`src/rtl/fec_frame_reader.sv`:
```
// fec_frame_reader
//   Reads one FRAME_LEN-word frame out of the ping-pong buffer controller once
//   a full buffer is announced, and re-emits it as a valid/ready stream with
//   start/end-of-frame markers. A 2-entry first-word-fall-through queue absorbs
//   downstream backpressure against the 1-cycle buffer read latency.
//
// Ports
//   clk_i            clock, rising edge
//   rst_i            synchronous active-high reset
//   buf_frame_rdy_i  full buffer available (sampled only in IDLE)
//   buf_rd_en_o      read request to the buffer controller
//   buf_rd_valid_i   read data valid (1 cycle after buf_rd_en_o)
//   buf_rd_data_i    read data
//   out_valid_o      output word valid
//   out_ready_i      downstream accept
//   out_data_o       output word
//   out_sof_o        first word of frame
//   out_eof_o        last word of frame
//   busy_o           FSM not idle
//   frame_done_o     pulse in the cycle after the eof word is accepted
//   err_underrun_o   sticky: a request went unanswered
//   err_spurious_o   sticky: read data arrived with no request in flight
module fec_frame_reader #(
  parameter int DATA_W    = 8,
  parameter int FRAME_LEN = 64,
  parameter int CNT_W     = $clog2(FRAME_LEN + 1)
) (
  input  logic              clk_i,
  input  logic              rst_i,
  input  logic              buf_frame_rdy_i,
  output logic              buf_rd_en_o,
  input  logic              buf_rd_valid_i,
  input  logic [DATA_W-1:0] buf_rd_data_i,
  output logic              out_valid_o,
  input  logic              out_ready_i,
  output logic [DATA_W-1:0] out_data_o,
  output logic              out_sof_o,
  output logic              out_eof_o,
  output logic              busy_o,
  output logic              frame_done_o,
  output logic              err_underrun_o,
  output logic              err_spurious_o
);

  typedef enum logic [1:0] {IDLE, READ, DRAIN} state_e;

  localparam logic [CNT_W:0]   FL_EXT  = (CNT_W + 1)'(FRAME_LEN);
  localparam logic [CNT_W-1:0] FL_CNT  = CNT_W'(FRAME_LEN);
  localparam logic [CNT_W-1:0] FL_LAST = CNT_W'(FRAME_LEN - 1);

  state_e                       state_q;
  logic [CNT_W-1:0]             recv_cnt_q, recv_cnt_d;
  logic                         inflight_q;
  logic [1:0]                   occ_q, occ_d, occ_ap;
  logic [1:0][DATA_W-1:0]       qdata_q, qdata_d;
  logic [1:0]                   qsof_q, qsof_d, qeof_q, qeof_d;
  logic                         frame_done_q, err_underrun_q, err_spurious_q;
  logic                         pop, push, rd_en;

  assign out_valid_o    = (occ_q != 2'd0);
  assign out_data_o     = qdata_q[0];
  // Markers are gated so a stale head entry never shows a marker when empty.
  assign out_sof_o      = out_valid_o & qsof_q[0];
  assign out_eof_o      = out_valid_o & qeof_q[0];
  assign busy_o         = (state_q != IDLE);
  assign frame_done_o   = frame_done_q;
  assign err_underrun_o = err_underrun_q;
  assign err_spurious_o = err_spurious_q;

  assign pop  = out_valid_o & out_ready_i;
  assign push = buf_rd_valid_i & inflight_q;

  // Request only if the word is still owed and the queue will have a slot
  // for it when it lands: occ + inflight - pop < 2, rearranged to avoid
  // underflow.
  assign rd_en = (state_q == READ)
               && (({1'b0, recv_cnt_q} + (CNT_W + 1)'(inflight_q)) < FL_EXT)
               && (({1'b0, occ_q} + {2'b00, inflight_q}) < (3'd2 + {2'b00, pop}));
  assign buf_rd_en_o = rd_en;

  // Receive counter: cleared on frame start, saturates at FRAME_LEN.
  always_comb begin
    recv_cnt_d = recv_cnt_q;
    if (state_q == IDLE && buf_frame_rdy_i)
      recv_cnt_d = '0;
    else if (push && recv_cnt_q != FL_CNT)
      recv_cnt_d = recv_cnt_q + 1'b1;
  end

  // Shift-style FIFO: entry 0 is always the head. A pop shifts entry 1 down,
  // then a push lands in the first free slot after that shift.
  always_comb begin
    qdata_d = qdata_q;
    qsof_d  = qsof_q;
    qeof_d  = qeof_q;
    occ_ap  = occ_q - {1'b0, pop};
    occ_d   = occ_ap + {1'b0, push};
    if (pop) begin
      qdata_d[0] = qdata_q[1];
      qsof_d[0]  = qsof_q[1];
      qeof_d[0]  = qeof_q[1];
    end
    if (push) begin
      qdata_d[occ_ap[0]] = buf_rd_data_i;
      qsof_d[occ_ap[0]]  = (recv_cnt_q == '0);
      qeof_d[occ_ap[0]]  = (recv_cnt_q == FL_LAST);
    end
  end

  always_ff @(posedge clk_i) begin
    if (rst_i) begin
      state_q        <= IDLE;
      recv_cnt_q     <= '0;
      inflight_q     <= 1'b0;
      occ_q          <= '0;
      qdata_q        <= '0;
      qsof_q         <= '0;
      qeof_q         <= '0;
      frame_done_q   <= 1'b0;
      err_underrun_q <= 1'b0;
      err_spurious_q <= 1'b0;
    end else begin
      recv_cnt_q   <= recv_cnt_d;
      inflight_q   <= rd_en;
      occ_q        <= occ_d;
      qdata_q      <= qdata_d;
      qsof_q       <= qsof_d;
      qeof_q       <= qeof_d;
      frame_done_q <= pop & qeof_q[0];
      // Unanswered request: recv_cnt holds, so the word is simply re-requested.
      if (inflight_q && !buf_rd_valid_i) err_underrun_q <= 1'b1;
      if (buf_rd_valid_i && !inflight_q) err_spurious_q <= 1'b1;
      unique case (state_q)
        IDLE:    if (buf_frame_rdy_i)       state_q <= READ;
        READ:    if (recv_cnt_d == FL_CNT)  state_q <= DRAIN;
        DRAIN:   if (pop && qeof_q[0])      state_q <= IDLE;
        default:                            state_q <= IDLE;
      endcase
    end
  end

endmodule

```
`config.mk`:
```
export PLATFORM = ihp-sg13g2
export DESIGN_NAME = fec_frame_reader
export DESIGN_NICKNAME = d
export VERILOG_FILES = /design/src/rtl/fec_frame_reader.sv
export SDC_FILE = /design/constraint.sdc
export NUM_CORES = 1
export LEC_CHECK = 0
export BUFFER_PORTS_ARGS = -buffer_cell sg13g2_buf_2
export CORE_MARGIN = 35
export CORE_UTILIZATION = 56
export CTS_CLUSTER_SIZE = 4
export DETAILED_ROUTE_END_ITERATION = 10
export PLACE_DENSITY = 0.8
export SLEW_MARGIN = 5
export SYNTH_ARGS = -nofsm -noshare
export SYNTH_HDL_FRONTEND = slang
export SYNTH_SLANG_ARGS = --single-unit
```
`constraint.sdc`:
```
create_clock -name clk_i -period 1.6 [get_ports clk_i]
set_clock_uncertainty 0.2 [all_clocks]
set_input_delay 0.08 -clock clk_i [delete_from_list [all_inputs] [get_ports clk_i]]
set_output_delay 0.08 -clock clk_i [all_outputs]
set_load 0.01 [all_outputs]
```
==> results of run 1 <==
==> power by group through the flow <==
stage          Sequential [mW]  Clock [mW]  Combinational, mW
5_1_grt                   1.21       0.469              0.125
4_1_cts                   1.21       0.434              0.111
3_5_place_dp              1.23           0             0.0928
3_3_place_gp              1.23           0             0.0917
2_1_floorplan             1.22           0             0.0618
6_report                  1.21       0.422              0.112
==> sequential cells by signal (all words and copies together) (netlist names) <==
register        count
state_q             2
out_data_o          8
qdata_q             8
err_underrun_o      1
inflight_q          1
recv_cnt_q          7
qeof_q              2
frame_done_o        1
occ_q               2
err_spurious_o      1
qsof_q              2
==> synth_stat cells (all sizes together) <==
cell type  number  area (sq um)
a22oi           1          10.8
nand2b          3          32.7
a21o            2          25.4
buf            18           181
nand2          25           181
and2            4          36.3
tiehi           1          7.26
inv             5          27.2
nand3b          4          50.8
nor4            4          54.4
nor2b           2          18.1
nand3           9          81.6
nor3            4          36.3
mux2            5          90.7
a21oi          29           274
xor2            3          43.5
nand4           3          32.7
and4            1          14.5
o21ai          14           127
dfrbpq         35          1710
or2             4          36.3
nor2           22           160
xnor2           3          43.5
and3            2          25.4
==> what timing repair did <==
action | 4_1_cts | 5_1_grt
hold buffers | 14 | 0
endpoints found under the setup margin | 0 | 2
setup buffers | 0 | 3
hold endpoints to repair | 22 | 0
==> critical path: cells and delay by family <==
kind,cells,cell delay [ns]
buffers and inverters,3,0.83
AO/OA/AOI/OAI,2,0.28
AND/OR/NAND/NOR,2,0.26
==> routing by layer <==
layer	vias to the layer above	routed length (um)	GRT usage, %	part of all wire [%]
Metal5	-	0	0	0
Metal4	0	127	0	2.0
Metal3	19	2800	6.56	44
Metal2	666	3500	10.3	55
Metal1	851	-	-	-
==> metrics by stage <==
step | instances | util [%] | hold slack (ns)
after global placement | 259 | 67.8 | 0.0628
after detailed placement | 259 | 67.8 | 0.0640
after CTS | 287 | 74.8 | 0.0858
after floorplan | 237 | - | -0.0153
final | 290 | 75.2 | 0.0848
after global routing | 290 | 75.2 | 0.113
==> layout make-up <==
class | count | share of cell area, %
Tie cell | 35 | 6.16
Multi-Input combinational cell | 144 | 33.3
Inverter | 5 | 0.660
Sequential cell | 35 | 41.6
Timing Repair Buffer | 57 | 14.4
Clock buffer | 9 | 3.17
Clock inverter | 5 | 0.660
==> cell families after synthesis <==
group	after synthesis
AO/OA/AOI/OAI	46
XOR/XNOR	6
buffers and inverters	23
flip-flops	35
multiplexers	5
other	1
AND/OR/NAND/NOR	87
==> final timing paths <==
| kind | start | to | slack (ns) | cells past startpoint |
|---|---|---|---|---|
| worst max-delay path | buf_rd_valid_i | qdata_q[9]$_SDFFE_PP0P_ | 0.05 | 7 |
| worst min-delay path | err_spurious_o$_SDFFE_PP0P_ | err_spurious_o$_SDFFE_PP0P_ | 0.08 | 2 |
| worst max register to register | occ_q[1]$_SDFF_PP0_ | qdata_q[9]$_SDFFE_PP0P_ | 0.10 | 5 |
| worst min register to register | err_spurious_o$_SDFFE_PP0P_ | err_spurious_o$_SDFFE_PP0P_ | 0.08 | 2 |
==> results.txt, run 1 <==
status = finished clean
cells after synthesis = 203
cts bufs inserted = 9
post-route cell area = 4120 sq um
mux share of post-synthesis cell area = 2.74%
Placement Cell Area = 3710 sq um
First DRT Iteration DRCs = 72
cell area after synthesis = 3310 sq um
max_slew headroom = 86.0%
Final ANT Viol Nets = 0
max-slew violations = 0
CP max stage delay = 0.38 ns
Initial DRT Pass Iterations = 4
number of hold violations in the final report = 0
min-delay worst type = flop to flop
commonest cells after routing, fill and taps aside = dfrbpq_1, tiehi, buf_2, a21oi_1, nand2_1
Tmin final = 1.55 ns
Worst-path clk slew = 0.04 ns
post-synthesis compound-gate area fraction = 13.2%
CTS Root Cell = buf_4
clk buf depth = 2
period utilization = 96.6%
critical path endpoint category = flop
routed len/inst = 22.1 um
post-synthesis sequential area ratio = 51.9%
num ports = 29
max-cap violations = 0
Syn. warnings = 1
initial core utilization = 60.3%
Clk network pwr share = 24.1%
Nets = 300
FF+latch area = 1710 sq um
sequential power share = 69.4%
CTS Sinks = 35
P per Cell Area = 423 nW/um^2
CP Class = input port to flop
Switch Pwr = 0.275 mW
Cell Int Power = 1.47 mW
worst endpoint required time = 1.50 ns
CP Launch Type = input port
global-route wire length before repair = 9940 um
sw frac = 15.7%
XOR/XNOR Fraction of Synth Area = 2.63%
layout cell share with drive strength beyond 1 = 14.8%
TritonCTS clock tree = built
Final GP Congestion = 0.488
initial antenna violation count = 0
Area growth syn-to-layout = 24.8%
worst vdd ir = 0.00599 V
post-cts sizing count = 0
die area = 21600 sq um
Via Count = 1536
Simple-Gate Fraction of Synth Area = 23.0%
FILL cells = 266
RSZ-0062 raised after global routing = no
setup TNS = 0 ns
critical-path cell list = dlygate4sd3_1, buf_2, nand2_1, a21o_1, nand2_1, a21oi_1, dlygate4sd3_1
antenna cell count = 0
count of final setup violators = 0
overall power = 1.75 mW
core area = 5480 sq um
Worst-Skew Late Latency = 0.22 ns
DRT Wirelength = 6420 um
highest clock rate = 0.647 GHz
Post-Place Worst Slack = 0.241 ns
Slowest cell on crit path = dlygate4sd3_1
hpwl dp = 4930 um
Die X-Extent = 147 um
max-fanout violation count = 0
die span in y = 147 um
Pleak = 103 nW
Overall Global Routing Usage = 4.11%
H-tree levels = 3
power share of the combinational group = 6.4%
Vias per Instance = 5.30
FP Rows = 19
drt drc = 0
largest net degree at the start of global routing = 9
vias in the first global route = 1607
Avg Cell Area, Syn = 16.3 sq um
crit path max fanout = 6
synthesis-stage register bit count = 35
Tapcells = 0
# port buffers = 28
Slew @ Worst Pin = 0.352 ns
largest family of logic cells by synthesized area = simple AND/OR/NAND/NOR gates
Synth cell types = 30
Multi-input gate area = 1380 sq um
final worst slack = 0.0537 ns
global route total overflow = 0
crit path DAT = 1.45 ns
Note: power is estimated with default switching activity, not from simulation.
==> inputs of run 2 (changes only) <==
GPL_TIMING_DRIVEN = 0   (was not set)
==> run 2 against run 1 <==
Against the previous run: clock power increased by 3%; non-clock buffer count up 13; register-to-register slack barely moved; cell area grew 3.3%; count of clock-buffer cells in the layout is the same; first-iteration DRC count is 15% higher; worst hold slack worse by 0.016 ns; setup slack gained 0.028 ns; core utilization is 2.5 points higher; global-route usage increased by 0.063 points; largest power group unchanged.
==> results.txt, run 2 (synthesis results as in run 1) <==
status = finished clean
antenna cell count = 0 (unchanged)
CP Class = input port to flop
num ports = 29 (unchanged)
max-cap violations = 0 (unchanged)
Final Non-Filler Cells = 303 (+4.5%)
# port buffers = 27 (-3.6%)
final worst slack = 0.0820 ns (+0.0282 ns)
period utilization = 94.9% (-1.8 points)
FF+latch area = 1710 sq um (unchanged)
P per Cell Area = 415 nW/um^2 (-2.0%)
cts bufs inserted = 9 (unchanged)
Slew @ Worst Pin = 0.357 ns (+0.00572 ns)
FP Rows = 19 (unchanged)
CP bufs+invs = 4 (+1)
layout cell share with drive strength beyond 1 = 15.5% (+0.68 points)
core area = 5480 sq um (unchanged)
max-slew violations = 0 (unchanged)
Nets = 313 (+4.3%)
Final GP Congestion = 0.484 (-0.80%)
# placed instances = 274 (+5.8%)
Post-Place Worst Slack = 0.157 ns (-0.0838 ns)
Final ANT Viol Nets = 0 (unchanged)
Tapcells = 0 (unchanged)
die area = 21600 sq um (unchanged)
FILL cells = 247 (-7.1%)
setup TNS = 0 ns (unchanged)
Overall Global Routing Usage = 4.18% (+0.063 points)
CP max stage delay = 0.38 ns (about the same)
Metal3 GRT Util = 6.50% (-0.065 points)
die span in y = 147 um (unchanged)
number of hold violations in the final report = 0 (unchanged)
busiest grt layer = Metal2
TritonCTS clock tree = built
DRT Wirelength = 6610 um (+2.9%)
crit path DAT = 1.42 ns (-0.03 ns)
largest net degree at the start of global routing = 9 (unchanged)
CP delay by family, top = buffers and inverters
Worst-path clk slew = 0.04 ns (about the same)
Hold WS = 0.0685 ns (-0.0163 ns)
highest clock rate = 0.659 GHz (+1.9%)
max-fanout violation count = 0 (unchanged)
Vias per Instance = 5.30 (about the same)
critical path endpoint category = flop
clk buf depth = 2 (unchanged)
Worst-Skew Late Latency = 0.22 ns (about the same)
max_slew headroom = 85.7% (-0.23 points)
CTS Sinks = 35 (unchanged)
Initial DRT Pass Iterations = 4 (unchanged)
CP Launch Type = input port
hpwl dp = 5150 um (+4.5%)
initial antenna violation count = 0 (unchanged)
min-delay worst type = input port to flop
GRT Metal4 Usage = 0% (unchanged)
First DRT Iteration DRCs = 83 (+15%)
H-tree levels = 3 (unchanged)
fin util = 77.8% (+2.5 points)
Tmin final = 1.52 ns (-0.0282 ns)
critical-path cell list = dlygate4sd3_1, buf_2, nand2_1, a21o_1, buf_4, nand2_1, a21oi_1, dlygate4sd3_1
worst vdd ir = 0.00798 V (+33%)
Area growth syn-to-layout = 28.9%
vias in the first global route = 1595 (-0.75%)
global route total overflow = 0 (unchanged)
crit path max fanout = 6 (unchanged)
Metal2 Use GR = 10.6% (+0.37 points)
Die X-Extent = 147 um (unchanged)
routed len/inst = 21.8 um (-1.5%)
Slowest cell on crit path = dlygate4sd3_1
initial core utilization = 60.3% (unchanged)
RSZ-0062 raised after global routing = no
commonest cells after routing, fill and taps aside = dfrbpq_1, tiehi, buf_2, a21oi_1, nand2_1
Multi-input gate area = 1380 sq um (unchanged)
drt drc = 0 (unchanged)
Pleak = 99.1 nW (-4.1%)
worst endpoint required time = 1.51 ns (about the same)
count of final setup violators = 0 (unchanged)
Via Count = 1606 (+4.6%)
global-route wire length before repair = 10300 um (+3.3%)
CTS Root Cell = buf_4
[run 2: cell count changes in the layout (fill, tap and decap cells not counted), sizes merged]
cell         previous run  this run
buf                    52        66
dlygate4sd3            14        13
[run 2: path summary, 6_finish.rpt]
path / start / to / slack, ns / cells after the start
worst max-delay path: buf_rd_valid_i / qdata_q[8]$_SDFFE_PP0P_ / 0.08 / 8
worst min-delay path: out_ready_i / occ_q[0]$_SDFF_PP0_ / 0.07 / 5
worst max register to register: occ_q[0]$_SDFF_PP0_ / qdata_q[8]$_SDFFE_PP0P_ / 0.11 / 7
worst min register to register: err_underrun_o$_SDFFE_PP0P_ / err_underrun_o$_SDFFE_PP0P_ / 0.10 / 2
[run 2: layout make-up]
type | count | share of cell area [%]
flip-flops and latches | 35 | 40.2
tie cells | 35 | 5.96
clock buffers | 9 | 3.07
clock inverters | 5 | 0.639
repair buffers | 52 | 12.9
multi-input cells | 144 | 32.3
plain buffers | 18 | 4.26
inverters | 5 | 0.639
[run 2: power breakdown]
group          internal (mW)  switching, mW
logic                 0.0599         0.0616
clock network          0.216          0.220
registers               1.20        0.00870
[run 2: timing repair]
| item | CTS | global route |
|---|---|---|
| resized for setup | 0 | 0 |
| hold endpoints to repair | 23 | 0 |
| setup endpoints to repair | 0 | 1 |
| setup buffers | 0 | 2 |
| hold buffers | 13 | 0 |
[run 2: layer usage]
metal / wire, um / part of all wire [%]
Metal3: 2810 / 43
Metal4: 209 / 3.2
Metal2: 3590 / 54
Metal5: 0 / 0
[run 2: worst reg2reg max path: cells and delay by family, from the launching register on]
| family | cells | stage delay, ns |
|---|---|---|
| flops | 1 | 0.25 |
| compound gates | 2 | 0.18 |
| simple gates | 2 | 0.16 |
| buf+inv | 3 | 0.58 |
[run 2: through the flow]
step | cell area (sq um) | power, mW
2_1_floorplan | 3550 | 1.29
3_3_place_gp | 3800 | 1.32
3_5_place_dp | 3870 | 1.33
4_1_cts | 4240 | 1.77
5_1_grt | 4260 | 1.81
6_report | 4260 | 1.77
==> inputs of run 3 (changes only) <==
PLACE_DENSITY = 0.86   (was 0.8)
==> run 3 against run 2 <==
Against the previous run: non-clock buffer count is 3 higher; wire length up 4.3%; total power is 0.43% lower; register-to-register slack barely moved; final cell count is 0.99% higher; critical path depth unchanged; global-route usage up 0.19 points; cell area is 0.55% higher; flip-flop and latch count unchanged; sequential power is essentially flat; setup slack lost 0.011 ns; critical path type unchanged; largest cell class unchanged; highest routed layer unchanged.
==> results.txt, run 3 (synthesis results as in run 1) <==
initial antenna violation count = 0 (unchanged)
Nets = 316 (+0.96%)
clk buf depth = 2 (unchanged)
First DRT Iteration DRCs = 99 (+19%)
CTS Root Cell = buf_4
global route total overflow = 0 (unchanged)
max-fanout violation count = 0 (unchanged)
hold depth = 2 (-3)
Pleak = 99.9 nW (+0.78%)
Vias per Instance = 5.47 (+3.2%)
number of hold violations in the final report = 0 (unchanged)
Slew @ Worst Pin = 0.336 ns (-0.0216 ns)
min-delay worst type = flop to flop
worst reg2reg path depth = 7 (unchanged)
worst endpoint required time = 1.51 ns (about the same)
max-cap violations = 0 (unchanged)
Final GP Congestion = 0.477 (-1.5%)
Initial DRT Pass Iterations = 4 (unchanged)
count of final setup violators = 0 (unchanged)
Metal2 Wirelength = 3790 um (+5.5%)
CP bufs+invs = 4 (unchanged)
critical path endpoint category = flop
layout cell share with drive strength beyond 1 = 15.7% (+0.17 points)
Worst-path clk slew = 0.04 ns (about the same)
Worst-Skew Late Latency = 0.22 ns (about the same)
critical-path cell list = dlygate4sd3_1, buf_2, nand2_1, a21o_1, buf_4, nand2_1, a21oi_1, dlygate4sd3_1
CP Class = input port to flop
max-slew violations = 0 (unchanged)
FP Rows = 19 (unchanged)
hold_sp = err_spurious_o$_SDFFE_PP0P_
Slowest cell on crit path = dlygate4sd3_1
CP delay by family, top = buffers and inverters
cts bufs inserted = 9 (unchanged)
die span in y = 147 um (unchanged)
commonest cells after routing, fill and taps aside = dfrbpq_1, tiehi, buf_2, a21oi_1
DRT Wirelength = 6890 um (+4.3%)
hpwl dp = 5170 um (+0.34%)
Tmin final = 1.53 ns (+0.0106 ns)
Via Count = 1674 (+4.2%)
post-cts sizing count = 0 (unchanged)
setup TNS = 0 ns (unchanged)
vias in the first global route = 1593 (-0.13%)
core area = 5480 sq um (unchanged)
# port buffers = 27 (unchanged)
CP Depth = 8 (unchanged)
Metal4 wire length = 268 um (+28%)
Metal3 WL = 2840 um (+0.85%)
period utilization = 95.5% (+0.66 points)
num ports = 29 (unchanged)
status = finished clean
RSZ-0062 raised after global routing = no
Area growth syn-to-layout = 29.6%
crit path max fanout = 6 (unchanged)
initial core utilization = 60.3% (unchanged)
Final ANT Viol Nets = 0 (unchanged)
P per Cell Area = 411 nW/um^2 (-0.98%)
antenna cell count = 0 (unchanged)
highest clock rate = 0.654 GHz (-0.69%)
max_slew headroom = 86.6% (+0.86 points)
Die X-Extent = 147 um (unchanged)
worst vdd ir = 0.00276 V (-65%)
CP max stage delay = 0.37 ns (about the same)
drt drc = 0 (unchanged)
die area = 21600 sq um (unchanged)
CTS Sinks = 35 (unchanged)
H-tree levels = 3 (unchanged)
Crit. Startpoint = buf_rd_valid_i
Tapcells = 0 (unchanged)
CP Launch Type = input port
Overall Global Routing Usage = 4.37% (+0.19 points)
largest net degree at the start of global routing = 9 (unchanged)
TritonCTS clock tree = built
crit path DAT = 1.44 ns (+0.02 ns)
RR Startpoint = occ_q[0]$_SDFF_PP0_
Hold WS = 0.0847 ns (+0.0162 ns)
global-route wire length before repair = 10600 um (+2.9%)
routed len/inst = 22.5 um (+3.2%)
run 3: what timing repair did:
| item | 4_1_cts | 5_1_grt |
|---|---|---|
| setup buffers | 0 | 5 |
| hold endpoints to repair | 23 | 0 |
| endpoints found under the setup margin | 0 | 2 |
| hold buffers | 13 | 0 |
run 3: per-layer routing:
layer / global-route usage, % / share of wire, % / up-vias
Metal3: 6.51 / 41 / 57
Metal2: 11.5 / 55 / 736
Metal1: - / - / 881
Metal4: 0 / 3.9 / 0
Metal5: 0 / 0 / -
run 3: path summary, 6_finish.rpt:
check	endpoint	slack, ns
worst min-delay path	err_spurious_o$_SDFFE_PP0P_	0.08
worst max-delay path	qdata_q[8]$_SDFFE_PP0P_	0.07
worst min register to register	err_spurious_o$_SDFFE_PP0P_	0.08
worst max register to register	qdata_q[8]$_SDFFE_PP0P_	0.12
run 3: final cells by class:
cell class                 count  area, sq um
tie                           35          254
sequential                    35         1710
timing repair buffer          55          575
clock inverter                 5         27.2
multi-input combinational    144         1380
inverter                       5         27.2
fill                         242         1200
clock buffer                   9          131
buffer                        18          181
run 3: per-stage QoR:
step	power [mW]	area [sq um]	instances	setup WS, ns	utilization (%)
4_1_cts	1.77	4240	301	0.0477	77.4
3_5_place_dp	1.33	3870	274	0.144	70.6
6_report	1.76	4290	306	0.0714	78.2
3_3_place_gp	1.32	3800	264	0.348	69.3
5_1_grt	1.82	4290	306	0.0500	78.2
2_1_floorplan	1.29	3550	237	0.492	-
run 3: worst min-delay path, cell delays in order (launching register included):
cell	delay, ns
dfrbpq_1	0.18
a21oi_1	0.04
nor2_1	0.03
run 3: power breakdown:
group	internal [mW]	switching (mW)	total, mW
registers	1.20	0.00829	1.21
clock network	0.215	0.210	0.425
logic	0.0600	0.0645	0.125
